## src/rtl/uart_msg_arbiter.sv

```systemverilog
// uart_msg_arbiter: round-robin scheduler that streams fixed-length ROM messages into uart_tx.
// Optional CR/LF trailer after every message is enabled by defining UART_ARB_CRLF_EN.
module uart_msg_arbiter #(
    parameter int NUM_REQ = 4,
    parameter int MSG_LEN = 18,
    parameter int ADDR_W  = 7,
    parameter int BUSY_TO = 15
) (
    input  logic               clk,
    input  logic               rst_n,
    input  logic [NUM_REQ-1:0] req,
    output logic [NUM_REQ-1:0] done,
    output logic               busy,
    output logic [ADDR_W-1:0]  rom_addr,
    input  logic [7:0]         rom_data,
    output logic               tx_start,
    output logic [7:0]         tx_data,
    input  logic               tx_busy
);
    localparam int CNT_W = $clog2(MSG_LEN + 1);
    localparam int TO_W  = $clog2(BUSY_TO + 1);
    localparam int GID_W = (NUM_REQ > 1) ? $clog2(NUM_REQ) : 1;

    typedef enum logic [2:0] {
        S_IDLE    = 3'd0,
        S_FETCH   = 3'd1,
        S_START   = 3'd2,
        S_WAIT_HI = 3'd3,
        S_WAIT_LO = 3'd4,
        S_TAIL    = 3'd5,
        S_DONE    = 3'd6
    } state_t;

    state_t             r_state;
    state_t             w_next;
    logic [GID_W-1:0]   r_ptr;
    logic [GID_W-1:0]   r_gid;
    logic [CNT_W-1:0]   r_byte_cnt;
    logic [TO_W-1:0]    r_to_cnt;
    logic [ADDR_W-1:0]  r_rom_addr;
    logic [7:0]         r_tx_data;
    logic               r_tx_start;
    logic               r_busy;
    logic [NUM_REQ-1:0] r_done;

    logic               w_gnt_vld;
    logic [GID_W-1:0]   w_gnt_id;
    logic [GID_W-1:0]   w_idx;
    logic [ADDR_W-1:0]  w_base;
    logic               w_msg_end;
    logic               w_byte_sent;
    logic               w_in_tail;

`ifdef UART_ARB_CRLF_EN
    logic [1:0]         r_crlf_idx;
    logic               r_in_tail;
    assign w_in_tail = r_in_tail;
`else
    assign w_in_tail = 1'b0;
`endif

    // Round-robin grant: first requester at or above the pointer, with wrap.
    always_comb begin
        w_gnt_vld = 1'b0;
        w_gnt_id  = '0;
        w_idx     = '0;
        for (int k = 0; k < NUM_REQ; k++) begin
            w_idx     = GID_W'((32'(r_ptr) + 32'(k)) % 32'(NUM_REQ));
            w_gnt_id  = (req[w_idx] && !w_gnt_vld) ? w_idx : w_gnt_id;
            w_gnt_vld = w_gnt_vld | req[w_idx];
        end
    end

    assign w_base      = ADDR_W'(32'(w_gnt_id) * 32'(MSG_LEN));
    assign w_msg_end   = (rom_data == 8'h00) || (r_byte_cnt == CNT_W'(MSG_LEN));
    // A silent uart_tx (busy never rises) is treated as having taken the byte.
    assign w_byte_sent = ((r_state == S_WAIT_HI) && !tx_busy && (r_to_cnt == TO_W'(BUSY_TO - 1))) ||
                         ((r_state == S_WAIT_LO) && !tx_busy);

    // State register.
    always_ff @(posedge clk or negedge rst_n) begin
        if (!rst_n) begin
            r_state <= S_IDLE;
        end else begin
            r_state <= w_next;
        end
    end

    // Next-state decode.
    always_comb begin
        w_next = r_state;
        case (r_state)
            S_IDLE:    w_next = w_gnt_vld ? S_FETCH : S_IDLE;
            S_FETCH:   w_next = w_msg_end ? S_TAIL : S_START;
            S_START:   w_next = tx_busy ? S_START : S_WAIT_HI;
            S_WAIT_HI: begin
                if (tx_busy) begin
                    w_next = S_WAIT_LO;
                end else if (w_byte_sent) begin
                    w_next = w_in_tail ? S_TAIL : S_FETCH;
                end else begin
                    w_next = S_WAIT_HI;
                end
            end
            S_WAIT_LO: begin
                if (w_byte_sent) begin
                    w_next = w_in_tail ? S_TAIL : S_FETCH;
                end else begin
                    w_next = S_WAIT_LO;
                end
            end
`ifdef UART_ARB_CRLF_EN
            S_TAIL:    w_next = (r_crlf_idx == 2'd2) ? S_DONE : S_START;
`else
            S_TAIL:    w_next = S_DONE;
`endif
            S_DONE:    w_next = S_IDLE;
            default:   w_next = S_IDLE;
        endcase
    end

    // Datapath and registered outputs.
    always_ff @(posedge clk or negedge rst_n) begin
        if (!rst_n) begin
            r_ptr      <= '0;
            r_gid      <= '0;
            r_byte_cnt <= '0;
            r_to_cnt   <= '0;
            r_rom_addr <= '0;
            r_tx_data  <= 8'h00;
            r_tx_start <= 1'b0;
            r_busy     <= 1'b0;
            r_done     <= '0;
`ifdef UART_ARB_CRLF_EN
            r_crlf_idx <= 2'd0;
            r_in_tail  <= 1'b0;
`endif
        end else begin
            r_tx_start <= 1'b0;
            r_done     <= '0;
            case (r_state)
                S_IDLE: begin
                    if (w_gnt_vld) begin
                        r_gid      <= w_gnt_id;
                        r_byte_cnt <= '0;
                        r_rom_addr <= w_base;
                        r_busy     <= 1'b1;
`ifdef UART_ARB_CRLF_EN
                        r_crlf_idx <= 2'd0;
                        r_in_tail  <= 1'b0;
`endif
                    end
                end
                S_FETCH: begin
                    if (!w_msg_end) begin
                        r_tx_data <= rom_data;
                    end
                end
                S_START: begin
                    if (!tx_busy) begin
                        r_tx_start <= 1'b1;
                        r_to_cnt   <= '0;
                    end
                end
                S_WAIT_HI, S_WAIT_LO: begin
                    if (r_state == S_WAIT_HI) begin
                        r_to_cnt <= r_to_cnt + TO_W'(1);
                    end
                    if (w_byte_sent && !w_in_tail) begin
                        r_byte_cnt <= r_byte_cnt + CNT_W'(1);
                        r_rom_addr <= r_rom_addr + ADDR_W'(1);
                    end
                end
                S_TAIL: begin
`ifdef UART_ARB_CRLF_EN
                    r_in_tail <= 1'b1;
                    case (r_crlf_idx)
                        2'd0:    r_tx_data <= 8'h0D;
                        2'd1:    r_tx_data <= 8'h0A;
                        default: r_tx_data <= r_tx_data;
                    endcase
                    if (r_crlf_idx != 2'd2) begin
                        r_crlf_idx <= r_crlf_idx + 2'd1;
                    end
`endif
                end
                S_DONE: begin
                    r_done <= {{(NUM_REQ-1){1'b0}}, 1'b1} << r_gid;
                    r_busy <= 1'b0;
                    r_ptr  <= (r_gid == GID_W'(NUM_REQ - 1)) ? '0 : r_gid + GID_W'(1);
                end
                default: begin
                    r_busy <= 1'b0;
                end
            endcase
        end
    end

    assign done     = r_done;
    assign busy     = r_busy;
    assign rom_addr = r_rom_addr;
    assign tx_start = r_tx_start;
    assign tx_data  = r_tx_data;

endmodule

```

## config.mk

```make
export PLATFORM = asap7
export DESIGN_NAME = uart_msg_arbiter
export DESIGN_NICKNAME = d
export VERILOG_FILES = /design/src/rtl/uart_msg_arbiter.sv
export SDC_FILE = /design/constraint.sdc
export NUM_CORES = 1
export LEC_CHECK = 0
export BUFFER_PORTS_ARGS = -buffer_cell BUFx2_ASAP7_75t_R
export CORE_MARGIN = 1.2
export CORE_UTILIZATION = 31
export CORNER = TC
export DETAILED_ROUTE_END_ITERATION = 16
export HOLD_SLACK_MARGIN = 8.0
export PLACE_DENSITY = 0.52
export SYNTH_ARGS = -nofsm -noshare
export SYNTH_HDL_FRONTEND = slang
export SYNTH_SLANG_ARGS = --single-unit
```

## constraint.sdc

```tcl
# times in ps, capacitances in fF
create_clock -name clk -period 434 [get_ports clk]
set_clock_uncertainty 10 [all_clocks]
set_input_delay 65.1 -clock clk [delete_from_list [all_inputs] [get_ports clk]]
set_output_delay 65.1 -clock clk [all_outputs]
set_load 0.5 [all_outputs]
```

---- Word-level counts from Yosys, hierarchy flattened ----
Index checks and enable logic that the tools add are counted.
storage, ports and cells
  output and inout port bits .............. 21
  register bits ........................... 37
  input bits .............................. 15
  logic and storage cells ................. 98
operators by class
  add/subtract/negate cells ............... 7
  equal/unequal tests ..................... 13
  reduce and logical (&&, ||, !) cells .... 23
  multipliers ............................. 1
  order comparisons ....................... 4
  mux-type cells .......................... 34
  shift-type cells ........................ 1
  bitwise gates (word level) .............. 5
operator list
  operator             number
  $pmux 3 s6           1
  $mux 7               2
  $pmux 7 s2           1
  $lt 2x3->1 const B   4
  $mux 2               6
  $mux 4               3
  $mux 5               2
  $pmux 5 s2           1
  $eq 3x3->1 const B   3
  $mux 1               9
  $mux 3               3
  $bmux 1 s2           4
  $logic_not 8->1      1
  $ne 2x2->1 const B   4
  $pmux 4 s2           1
  $add 7x1->7 const B  1
  $eq 3x2->1 const B   2
  $logic_and 1x1->1    6
  $mul 2x4->6 const B  1
  $reduce_and 2->1     3
  $reduce_and 3->1     2
  $add 5x1->5 const B  1
  $eq 5x5->1 const B   1
  $reduce_or 5->1      1
  15 further kinds     25

---- Logic depth before layout (Yosys ltp) ----
Gate-level depths: netlist of run 1.
  word-level depth ........................ 11
  mapped depth ............................ 7
  gate-level depth less buffers ........... 5

---- Worst setup path before layout of run 1 ----
No wires, ideal clock.
  path type ............................... reg2reg
  start ................................... register r_state[0]
  end ..................................... register r_byte_cnt[4]
  setup slack ............................. 149.5 ps
  buffers on the path ..................... 2
  arrival ................................. 255.7 ps
  clock period less this slack ............ 284.5 ps
  cell stages (with the launch flop) ...... 8
  required time ........................... 405.1 ps
  setup time .............................. 18.9 ps
  path through ............................ DFFASRHQNx1 -> BUFx6f -> INVx1 -> AND4x1 -> AO21x1 -> BUFx2 -> AND3x1 -> OA21x2
on the way
  word-level cells in the longest chain between the ends .. 6
  elaborated cells on any way between the ends .. 13
  classes of those cells .................. eq/ne (4); mux (1); reduce/logical (8)
RTL lines
  what                               RTL line  source
  from (decl)                        34        state_t r_state;
  from (signal assigned)             85        r_state <= w_next;
  $eq 3x2->1                         77, 141
  $logic_and 1x1->1 (2 in series)    77        assign w_byte_sent = ((r_state == S_WAIT_HI) && !tx_busy && (r_to_cnt == TO_W'(BUSY_TO - 1))) ||
  $logic_or 1x1->1                   77
  $ne 2x2->1 (no source line)        --
  $reduce_and 3->1 (no source line)  --
  to (signal assigned)               170       r_byte_cnt <= r_byte_cnt + CNT_W'(1);
  to (decl)                          38        logic [CNT_W-1:0] r_byte_cnt;
Several ways; a longest one is shown, not always the timed one.
A chain may end at the register's enable or synchronous reset.

---- Worst setup path in the final report of run 1 ----
Same ends and word-level chain as after synthesis.

==> results of run 1 <==
## cell usage after synthesis (all sizes together)
master and count:
AND2 6, AND3 6, AND4 7, AND5 2, AO21 25, AO22 3
AO31 5, AOI21 8, AOI211 1, BUF 8, DFFASRHQN 37, INV 36
NAND2 11, NOR2 16, OA21 6, OA211 5, OAI21 9, OR2 4
OR3 7, OR4 5, OR5 2, TIEHI 1, XOR2 1
## cell type report
cell class / count / share of cell area (%)
clock buffer: 8 / 1.62
inverter: 36 / 4.38
sequential: 37 / 39.1
multi-input combinational: 129 / 37.6
timing repair buffer: 35 / 7.11
tap: 70 / 5.68
tie: 37 / 4.51
## critical path, delay by kind of cell (launching register included)
family                 cells  cell delay [ps]
AO/OA/AOI/OAI              2               70
buffers and inverters      1               51
flip-flops                 1               91
AND/OR/NAND/NOR            2               84
## report_power, final
group	switching [W]	internal [W]	total, W
clock network	0.0000317	0.0000185	0.0000502
logic	0.000104	0.0000994	0.000204
registers	0.0000445	0.000139	0.000184
## kinds of logic (layout without fill, tap and decap cells)
group	after synthesis	count (layout)	share of synthesized area, %
and+or+nand+nor	66	66	20.9
AOI/OAI and AO/OA	62	62	23.7
buffers and inverters	44	79	7.75
DFF	37	37	46.9
other	1	37	0.146
xor gates and xnor gates	1	1	0.536
## through the flow
step,util [%],hold slack [ps],instances
global placement,38.2,47.3,344
global route,38.9,14.9,352
CTS,38.9,17.5,352
detailed placement,38.2,48.5,344
finish,38.9,19.9,352
floorplan,-,33.9,247
## worst max path at each step
stage,slack [ps],cells past startpoint,end,startpoint
5_1_grt,98,5,r_byte_cnt[4],r_state[0]
6_report,112,5,r_byte_cnt[4],r_state[0]
2_1_floorplan,149,7,r_byte_cnt[4],r_state[0]
3_3_place_gp,121,5,r_byte_cnt[4],r_state[0]
4_1_cts,110,5,r_byte_cnt[4],r_state[0]
3_5_place_dp,118,5,r_byte_cnt[4],r_state[0]
## layout by cell type, fill, tap and decap left out, types with 6 or more instances in the layout
master	n
AOI21x1	8
INVx1	36
AO21x1	25
NAND2x1	11
OR3x1	6
BUFx2	43
AND2x2	6
OA21x2	6
OAI21x1	9
TIEHIx1	37
DFFASRHQNx1	37
AND4x1	7
AND3x1	6
NOR2x1	16
## registers in the layout (all words and copies together), names as in the netlist
signal and cells:
done 4, r_ptr 2, r_byte_cnt 5, r_gid 2, r_state 3, r_to_cnt 4
tx_start 1, rom_addr 7, tx_data 8, busy 1
## layer usage
layer | wire length, microns | vias to the layer above | track usage, %
M7 | 0 | - | 0
M6 | 0 | 0 | 0
M5 | 32 | 0 | 2.03
M4 | 25 | 33 | 1.44
M3 | 270 | 80 | 9.29
M2 | 226 | 1136 | 10.2
M1 | - | 815 | -
==> impl_metrics.py, run 1 <==
metrics = {
    "drt": {
        "vias": 2064,
        "routedWlPerCell_microns": 1.58,
        "dr.first_iter.drc_count": 37,
        "wl_microns": 555,
        "dr.pass1.iters": 2,
        "final_antenna_net_count": 0,
        "drc": 0,
        "viasPerCell": 5.86,
    },
    "clock_tree": {
        "ctsResizeCount": 0,
        "path_clk_slew_ps": 33,
        "cts_tree": "done",
        "hold_buffers": 0,
        "cts_sinks": 37,
        "postCtsSetupBuffers": 0,
        "htreeDepth": 2,
        "root_buffer": "BUFx2",
        "cts_made_buffers": 5,
        "clk_latency_ps": 52,
        "clk_path_buf_depth": 2,
    },
    "sta": {
        "setup_viol": 0,
        "setup_ws_ps": 112,
        "tightest_slew_ps": 166,
        "final_max_slew_viol_count": 0,
        "rsz0062_at_grt": "false",
        "fin_crit_ps": 322,
        "slew-limit-headroom_pct": 48.1,
        "final.setup.tns_ps": 0,
        "timing.final.crit_share_pct": 74.2,
        "hold_viol_final": 0,
        "fmax_ghz": 3.10,
    },
    "placed_design": {
        "dpl_worst_slack_ps": 118,
        "place_hpwl_microns": 421,
        "postPlaceCellArea_sq_um": 35.3,
        "io_buffers": 35,
        "routabilityCongestion": 0.525,
    },
    "status": {
        "outcome": "completed",
    },
    "worst_setup_path": {
        "r2r_setup_slack_ps": 112,
        "cp_slowest_stage_delay_ps": 91,
        "worst-r2r-cell-count": 5,
        "startpoint_type": "register",
        "end_kind": "register",
        "crit_arrival_ps": 348,
        "reg2reg_from": "r_state[0]",
        "crit_type": "reg2reg",
        "path_cells": "INVx1 -> AND4x1 -> AO21x1 -> AND3x1 -> OA21x2",
        "r2r-end": "r_byte_cnt[4]",
        "cp.required_ps": 460,
        "crit_fanout": 10,
        "slowest_stage": "DFFASRHQNx1",
    },
    "run": {
        "drv_cap": 0,
    },
    "min_path": {
        "min_from": "rom_data[6]",
        "hold_path.class": "in2reg",
        "hold_end": "tx_data[6]",
        "holdPathStages": 2,
    },
    "die": {
        "rows": 35,
        "initial_core_util_pct": 32.4,
        "die_y_microns": 12.2,
        "io_pins": 36,
        "core_sq_um": 92.4,
        "die_width_microns": 12.2,
        "die_area_sq_um": 149,
    },
    "grt": {
        "grt-ovfl-total": 0,
        "grt_use_total_pct": 4.70,
        "grt_pass1_vias": 2017,
        "grt_first_pass_wirelength_microns": 919,
        "grt_max_degree": 38,
    },
    "yosys": {
        "synth_top_area_share_pct": 46.9,
        "ys_ff_latch": 37,
        "yosysTopAreaCell": "DFFASRHQNx1",
        "yosysSeqAreaShare_pct": 46.9,
        "synth_cell_types": 27,
        "ys_warn_count": 1,
        "synth_area_leaders": "DFFASRHQNx1, AO21x1, INVx1, NOR2x1, AO31x2",
        "netlist_area_sq_um": 29.9,
        "synth.avg_cell_area_sq_um": 0.142,
        "syn_inst": 211,
    },
    "power_and_ir_drop": {
        "leakagePower_nw": 22.0,
        "p_per_area_mw_per_mm2": 12200,
        "finalPower_w": 0.000438,
        "vdd_ir_drop_max_mv": 2.11,
    },
    "cells_and_area": {
        "insertedDiodeCount": 0,
        "drive_above_1_share_pct": 25.5,
        "seqCellArea_sq_um": 14.0,
        "final_area_sq_um": 35.9,
        "fin_nets": 296,
        "multiInputGateArea_sq_um": 13.5,
        "fillers": 507,
        "syn2layout_area_growth_pct": 20.1,
    },
}
Note: power is estimated with default switching activity, not from simulation.
==> inputs of run 2 (changes only) <==
==> constraint.sdc (replaced) <==
# times in ps, capacitances in fF
create_clock -name clk -period 300 [get_ports clk]
set_clock_uncertainty 10 [all_clocks]
set_input_delay 45 -clock clk [delete_from_list [all_inputs] [get_ports clk]]
set_output_delay 45 -clock clk [all_outputs]
set_load 0.5 [all_outputs]
==> run 2 against run 1 <==
Maximum frequency rose by 13%. Critical path depth is the same. Worst setup slack worse by 98 ps. Via count up 2.7%. Combinational power up 63%. Final cell count grew 5.4%. Sequential share of layout area is 1.7 points lower. Die area unchanged. Final area grew 4.5%. Non-clock buffer count grew 19. Hold slack got worse by 6.5 ps. Clock-buffer cell count is 1 lower. Critical path type unchanged. Critical endpoint unchanged. Largest cell class unchanged. Largest power group unchanged. Highest routed layer unchanged.
==> impl_metrics.py, run 2 (synthesized netlist as in run 1, its figures left out) <==
metrics = {
    "status": {
        "outcome": "completed",
    },
    "sta": {
        "fmax_ghz": 3.50,
        "slew-limit-headroom_pct": 47.6,
        "final.setup.tns_ps": 0,
        "hold_viol_final": 0,
        "timing.final.crit_share_pct": 95.2,
        "setup_viol": 0,
        "rsz0062_at_grt": "false",
        "final_max_slew_viol_count": 0,
        "fin_crit_ps": 286,
        "tightest_slew_ps": 168,
    },
    "cells_and_area": {
        "finish.utilization_pct": 40.6,
        "fin_nets": 315,
        "multiInputGateArea_sq_um": 13.5,
        "largest_reg_flops": 8,
        "drive_above_1_share_pct": 30.2,
        "final_cell_mix": "BUFx2, DFFASRHQNx1, TIEHIx1",
        "fillers": 529,
        "syn2layout_area_growth_pct": 25.5,
        "insertedDiodeCount": 0,
        "seqCellArea_sq_um": 14.0,
        "layout_commonest_cell": "BUFx2",
    },
    "drt": {
        "final_antenna_net_count": 0,
        "routedWlPerCell_microns": 1.50,
        "dr.pass1.iters": 3,
        "dr.first_iter.drc_count": 64,
        "vias": 2120,
        "drc": 0,
        "wl_microns": 555,
        "viasPerCell": 5.71,
    },
    "worst_setup_path": {
        "worst-r2r-cell-count": 5,
        "crit_start": "r_state[2]",
        "crit_fanout": 7,
        "path_cells": "AND3x1 -> AO22x1 -> AO21x1 -> AND3x1 -> OA21x2",
        "startpoint_type": "register",
        "end_kind": "register",
        "critPathMostFrequentCell": "AND3x1",
        "reg2reg_from": "r_state[2]",
        "cp_slowest_stage_delay_ps": 86,
        "crit_buf_inv": 0,
        "cp.required_ps": 326,
        "crit_type": "reg2reg",
        "r2r-end": "r_byte_cnt[4]",
        "slowest_stage": "DFFASRHQNx1",
        "crit_arrival_ps": 311,
        "r2r_setup_slack_ps": 14,
        "cp_top_family": "compound AO/OA/AOI/OAI gates",
        "cp_num_cells": 5,
    },
    "grt": {
        "use_m2_pct": 10.4,
        "grt_use_total_pct": 4.68,
        "m4_usage_pct": 1.60,
        "grt_pass1_vias": 2025,
        "busiest_layer": "M2",
        "grt_first_pass_wirelength_microns": 914,
        "grt_max_degree": 38,
        "use_m3_pct": 8.97,
        "grt-ovfl-total": 0,
    },
    "placed_design": {
        "io_buffers": 35,
        "place_hpwl_microns": 426,
        "routabilityCongestion": 0.527,
    },
    "min_path": {
        "holdPathStages": 3,
        "hold_path.class": "in2reg",
        "hold_end": "tx_data[1]",
        "min_from": "rom_data[1]",
    },
    "clock_tree": {
        "htreeDepth": 2,
        "clk_path_buf_depth": 2,
        "clk_latency_ps": 53,
        "root_buffer": "BUFx2",
        "path_clk_slew_ps": 36,
        "cts_tree": "done",
        "hold_buffers": 8,
        "cts_made_buffers": 5,
        "ctsResizeCount": 0,
        "postCtsSetupBuffers": 0,
        "cts_sinks": 37,
    },
    "power_and_ir_drop": {
        "p_per_area_mw_per_mm2": 17800,
        "leakagePower_nw": 24.0,
        "vdd_ir_drop_max_mv": 3.24,
    },
    "die": {
        "die_width_microns": 12.2,
        "io_pins": 36,
        "die_y_microns": 12.2,
        "rows": 35,
        "core_sq_um": 92.4,
        "initial_core_util_pct": 32.4,
        "die_area_sq_um": 149,
    },
    "run": {
        "drv_cap": 0,
    },
}
-- run 2: changes by cell type in the layout (fill, tap and decap cells not counted) --
| cell | previous run | this run |
|---|---|---|
| BUFx3 | 0 | 10 |
| BUFx2 | 43 | 50 |
| BUFx8 | 0 | 1 |
| INVx3 | 0 | 1 |
-- run 2: worst max path at each step --
stage	end	slack, ps
6_report	r_byte_cnt[4]	14
5_1_grt	r_byte_cnt[4]	3
4_1_cts	r_byte_cnt[4]	14
3_3_place_gp	tx_data[5]	18
3_5_place_dp	tx_data[5]	17
2_1_floorplan	r_byte_cnt[4]	15
-- run 2: area by class of cell --
class                           instances  area share (%)
Clock buffer                            7            1.63
Clock inverter                          1           0.194
Inverter                               36            4.19
Multi-Input combinational cell        129            36.0
Sequential cell                        37            37.4
Tap cell                               70            5.44
Tie cell                               37            4.31
Timing Repair Buffer                   54            10.9
-- run 2: metrics by stage --
| step | area (sq um) | cells | power (W) | hold slack (ps) | setup slack [ps] |
|---|---|---|---|---|---|
| finish | 37.5 | 371 | 0.000667 | 13.4 | 14.3 |
| CTS | 37.5 | 370 | 0.000673 | 9.14 | 14.4 |
| detailed placement | 36.2 | 354 | 0.000592 | 49.0 | 17.0 |
| global placement | 36.2 | 354 | 0.000592 | 48.5 | 18.2 |
| global route | 37.5 | 371 | 0.000700 | 8.74 | 2.77 |
| floorplan | 31.5 | 247 | 0.000519 | 13.8 | 15.5 |
-- run 2: per-layer routing --
metal / vias up / wire, microns
M7: - / 0
M6: 0 / 0
M5: 0 / 33
M4: 36 / 17
M3: 49 / 272
M2: 1182 / 231
M1: 853 / -
-- run 2: tightest hold or removal path, cell delays in order --
cell    delay, ps
BUFx2          15
BUFx2          18
AO21x1         20
-- run 2: where the power goes --
part	switching, W	total, W	internal [W]
Clock	0.0000487	0.0000814	0.0000328
Sequential	0.0000519	0.000253	0.000201
Combinational	0.000167	0.000332	0.000165
Total	0.000268	0.000667	0.000399
==> inputs of run 3 (changes only) <==
--- a/config.mk
+++ b/config.mk
@@ -11,7 +11,6 @@
 export CORNER = TC
 export DETAILED_ROUTE_END_ITERATION = 16
 export HOLD_SLACK_MARGIN = 8.0
-export PLACE_DENSITY = 0.52
 export SYNTH_ARGS = -nofsm -noshare
 export SYNTH_HDL_FRONTEND = slang
 export SYNTH_SLANG_ARGS = --single-unit
==> run 3 against run 2 <==
Maximum frequency grew 1.1%. Via count grew 0.99%. Non-clock buffer count is the same. Register-to-register slack gained 3 ps. Power shrank 0.10%. Critical path depth is the same. Final cell count is the same. Die area is the same. Worst setup slack gained 3.0 ps. Largest power group unchanged. Highest routed layer unchanged.
==> impl_metrics.py, run 3 (synthesized netlist as in run 1, its figures left out) <==
metrics = {
    "die": {
        "die_y_microns": 12.2,
        "initial_core_util_pct": 32.4,
        "die_width_microns": 12.2,
        "die_area_sq_um": 149,
        "rows": 35,
        "core_sq_um": 92.4,
        "io_pins": 36,
    },
    "drt": {
        "vias": 2141,
        "wl_m4_microns": 42,
        "m3WireLength_microns": 252,
        "drc": 0,
        "dr.pass1.iters": 3,
        "final_antenna_net_count": 0,
        "dr.first_iter.drc_count": 51,
        "routedWlPerCell_microns": 1.44,
        "viasPerCell": 5.77,
        "wl_m2_microns": 214,
        "wl_microns": 533,
    },
    "cells_and_area": {
        "final_cell_mix": "BUFx2, DFFASRHQNx1, TIEHIx1",
        "largest_reg_flops": 8,
        "insertedDiodeCount": 0,
        "drive_above_1_share_pct": 30.2,
        "layout_commonest_cell": "BUFx2",
        "final_cells": 371,
        "syn2layout_area_growth_pct": 25.5,
        "fin_nets": 315,
    },
    "worst_setup_path": {
        "crit_end": "r_byte_cnt[4]",
        "r2r_setup_slack_ps": 17,
        "startpoint_type": "register",
        "reg2reg_from": "r_state[1]",
        "worst-r2r-cell-count": 5,
        "cp.required_ps": 326,
        "end_kind": "register",
        "crit_fanout": 7,
        "r2r-end": "r_byte_cnt[4]",
        "crit_type": "reg2reg",
        "crit_start": "r_state[1]",
        "crit_arrival_ps": 309,
    },
    "power_and_ir_drop": {
        "finalPower_w": 0.000666,
        "vdd_ir_drop_max_mv": 4.14,
        "p_per_area_mw_per_mm2": 17800,
        "leakagePower_nw": 24.0,
    },
    "clock_tree": {
        "cts_made_buffers": 5,
        "cts_tree": "done",
        "clk_path_buf_depth": 2,
        "cts_sinks": 37,
        "htreeDepth": 2,
        "root_buffer": "BUFx2",
        "clk_latency_ps": 53,
        "postCtsSetupBuffers": 0,
        "ctsResizeCount": 0,
        "hold_buffers": 9,
        "path_clk_slew_ps": 38,
    },
    "sta": {
        "timing.final.crit_share_pct": 94.2,
        "setup_ws_ps": 17.3,
        "rsz0062_at_grt": "false",
        "fmax_ghz": 3.54,
        "setup_viol": 0,
        "tightest_slew_ps": 164,
        "final_max_slew_viol_count": 0,
        "fin_crit_ps": 283,
        "slew-limit-headroom_pct": 48.9,
        "hold_viol_final": 0,
        "final.setup.tns_ps": 0,
    },
    "grt": {
        "grt_use_total_pct": 4.48,
        "grt_max_degree": 38,
        "grt_first_pass_wirelength_microns": 881,
        "grt-ovfl-total": 0,
        "grt_pass1_vias": 1993,
    },
    "placed_design": {
        "dpl_worst_slack_ps": 16.4,
        "dp.cells": 353,
        "place_hpwl_microns": 412,
        "io_buffers": 35,
        "routabilityCongestion": 0.524,
    },
    "status": {
        "outcome": "completed",
    },
    "run": {
        "drv_cap": 0,
    },
    "min_path": {
        "hold_path.class": "in2reg",
    },
}
==> run 3: changes by cell type in the layout (fill, tap and decap cells not counted), sizes merged <==
cell,change
INV,+1
BUF,-1
==> run 3: worst min-delay path by stage <==
stage	start	end	slack [ps]	cells past startpoint
global placement	busy	busy	47	1
CTS	rom_data[0]	tx_data[0]	10	3
detailed placement	busy	busy	47	1
floorplan	rst_n	busy	14	0
global route	rom_data[2]	tx_data[2]	8	3
finish	rom_data[2]	tx_data[2]	12	3
==> run 3: layout make-up <==
class,count,area (sq um)
well taps,70,2.04
inverters,36,1.57
tie cells,37,1.62
repair buffers,54,4.07
clock inverters,2,0.160
multi-input cells,129,13.5
flip-flops and latches,37,14.0
fillers,492,54.8
clock buffers,6,0.539
==> run 3: metal layers <==
metal,up-vias,part of all wire [%],track usage [%]
M7,-,0,0
M6,0,0,0
M5,0,4.3,1.62
M4,22,7.9,2.05
M3,77,47,8.38
M2,1189,40,9.98
M1,853,-,-
==> run 3: power by group <==
part / internal [W] / total [W] / switching, W
Sequential: 0.000201 / 0.000254 / 0.0000529
Clock: 0.0000312 / 0.0000822 / 0.0000510
Combinational: 0.000164 / 0.000330 / 0.000166
Total: 0.000397 / 0.000666 / 0.000270
==> run 3: metrics by stage <==
step,area (sq um),hold WS [ps],util [%]
2_1_floorplan,31.5,13.8,-
3_3_place_gp,36.1,47.0,39.1
3_5_place_dp,36.1,47.4,39.1
4_1_cts,37.5,10.5,40.6
5_1_grt,37.5,8.03,40.6
6_report,37.5,12.2,40.6
==> run 3: critical path, stage by stage, from the launching register on <==
cell and delay, ps:
DFFASRHQNx1 82, INVx1 21, AND4x1 46, AO21x1 50
AND3x1 34, OA21x2 22
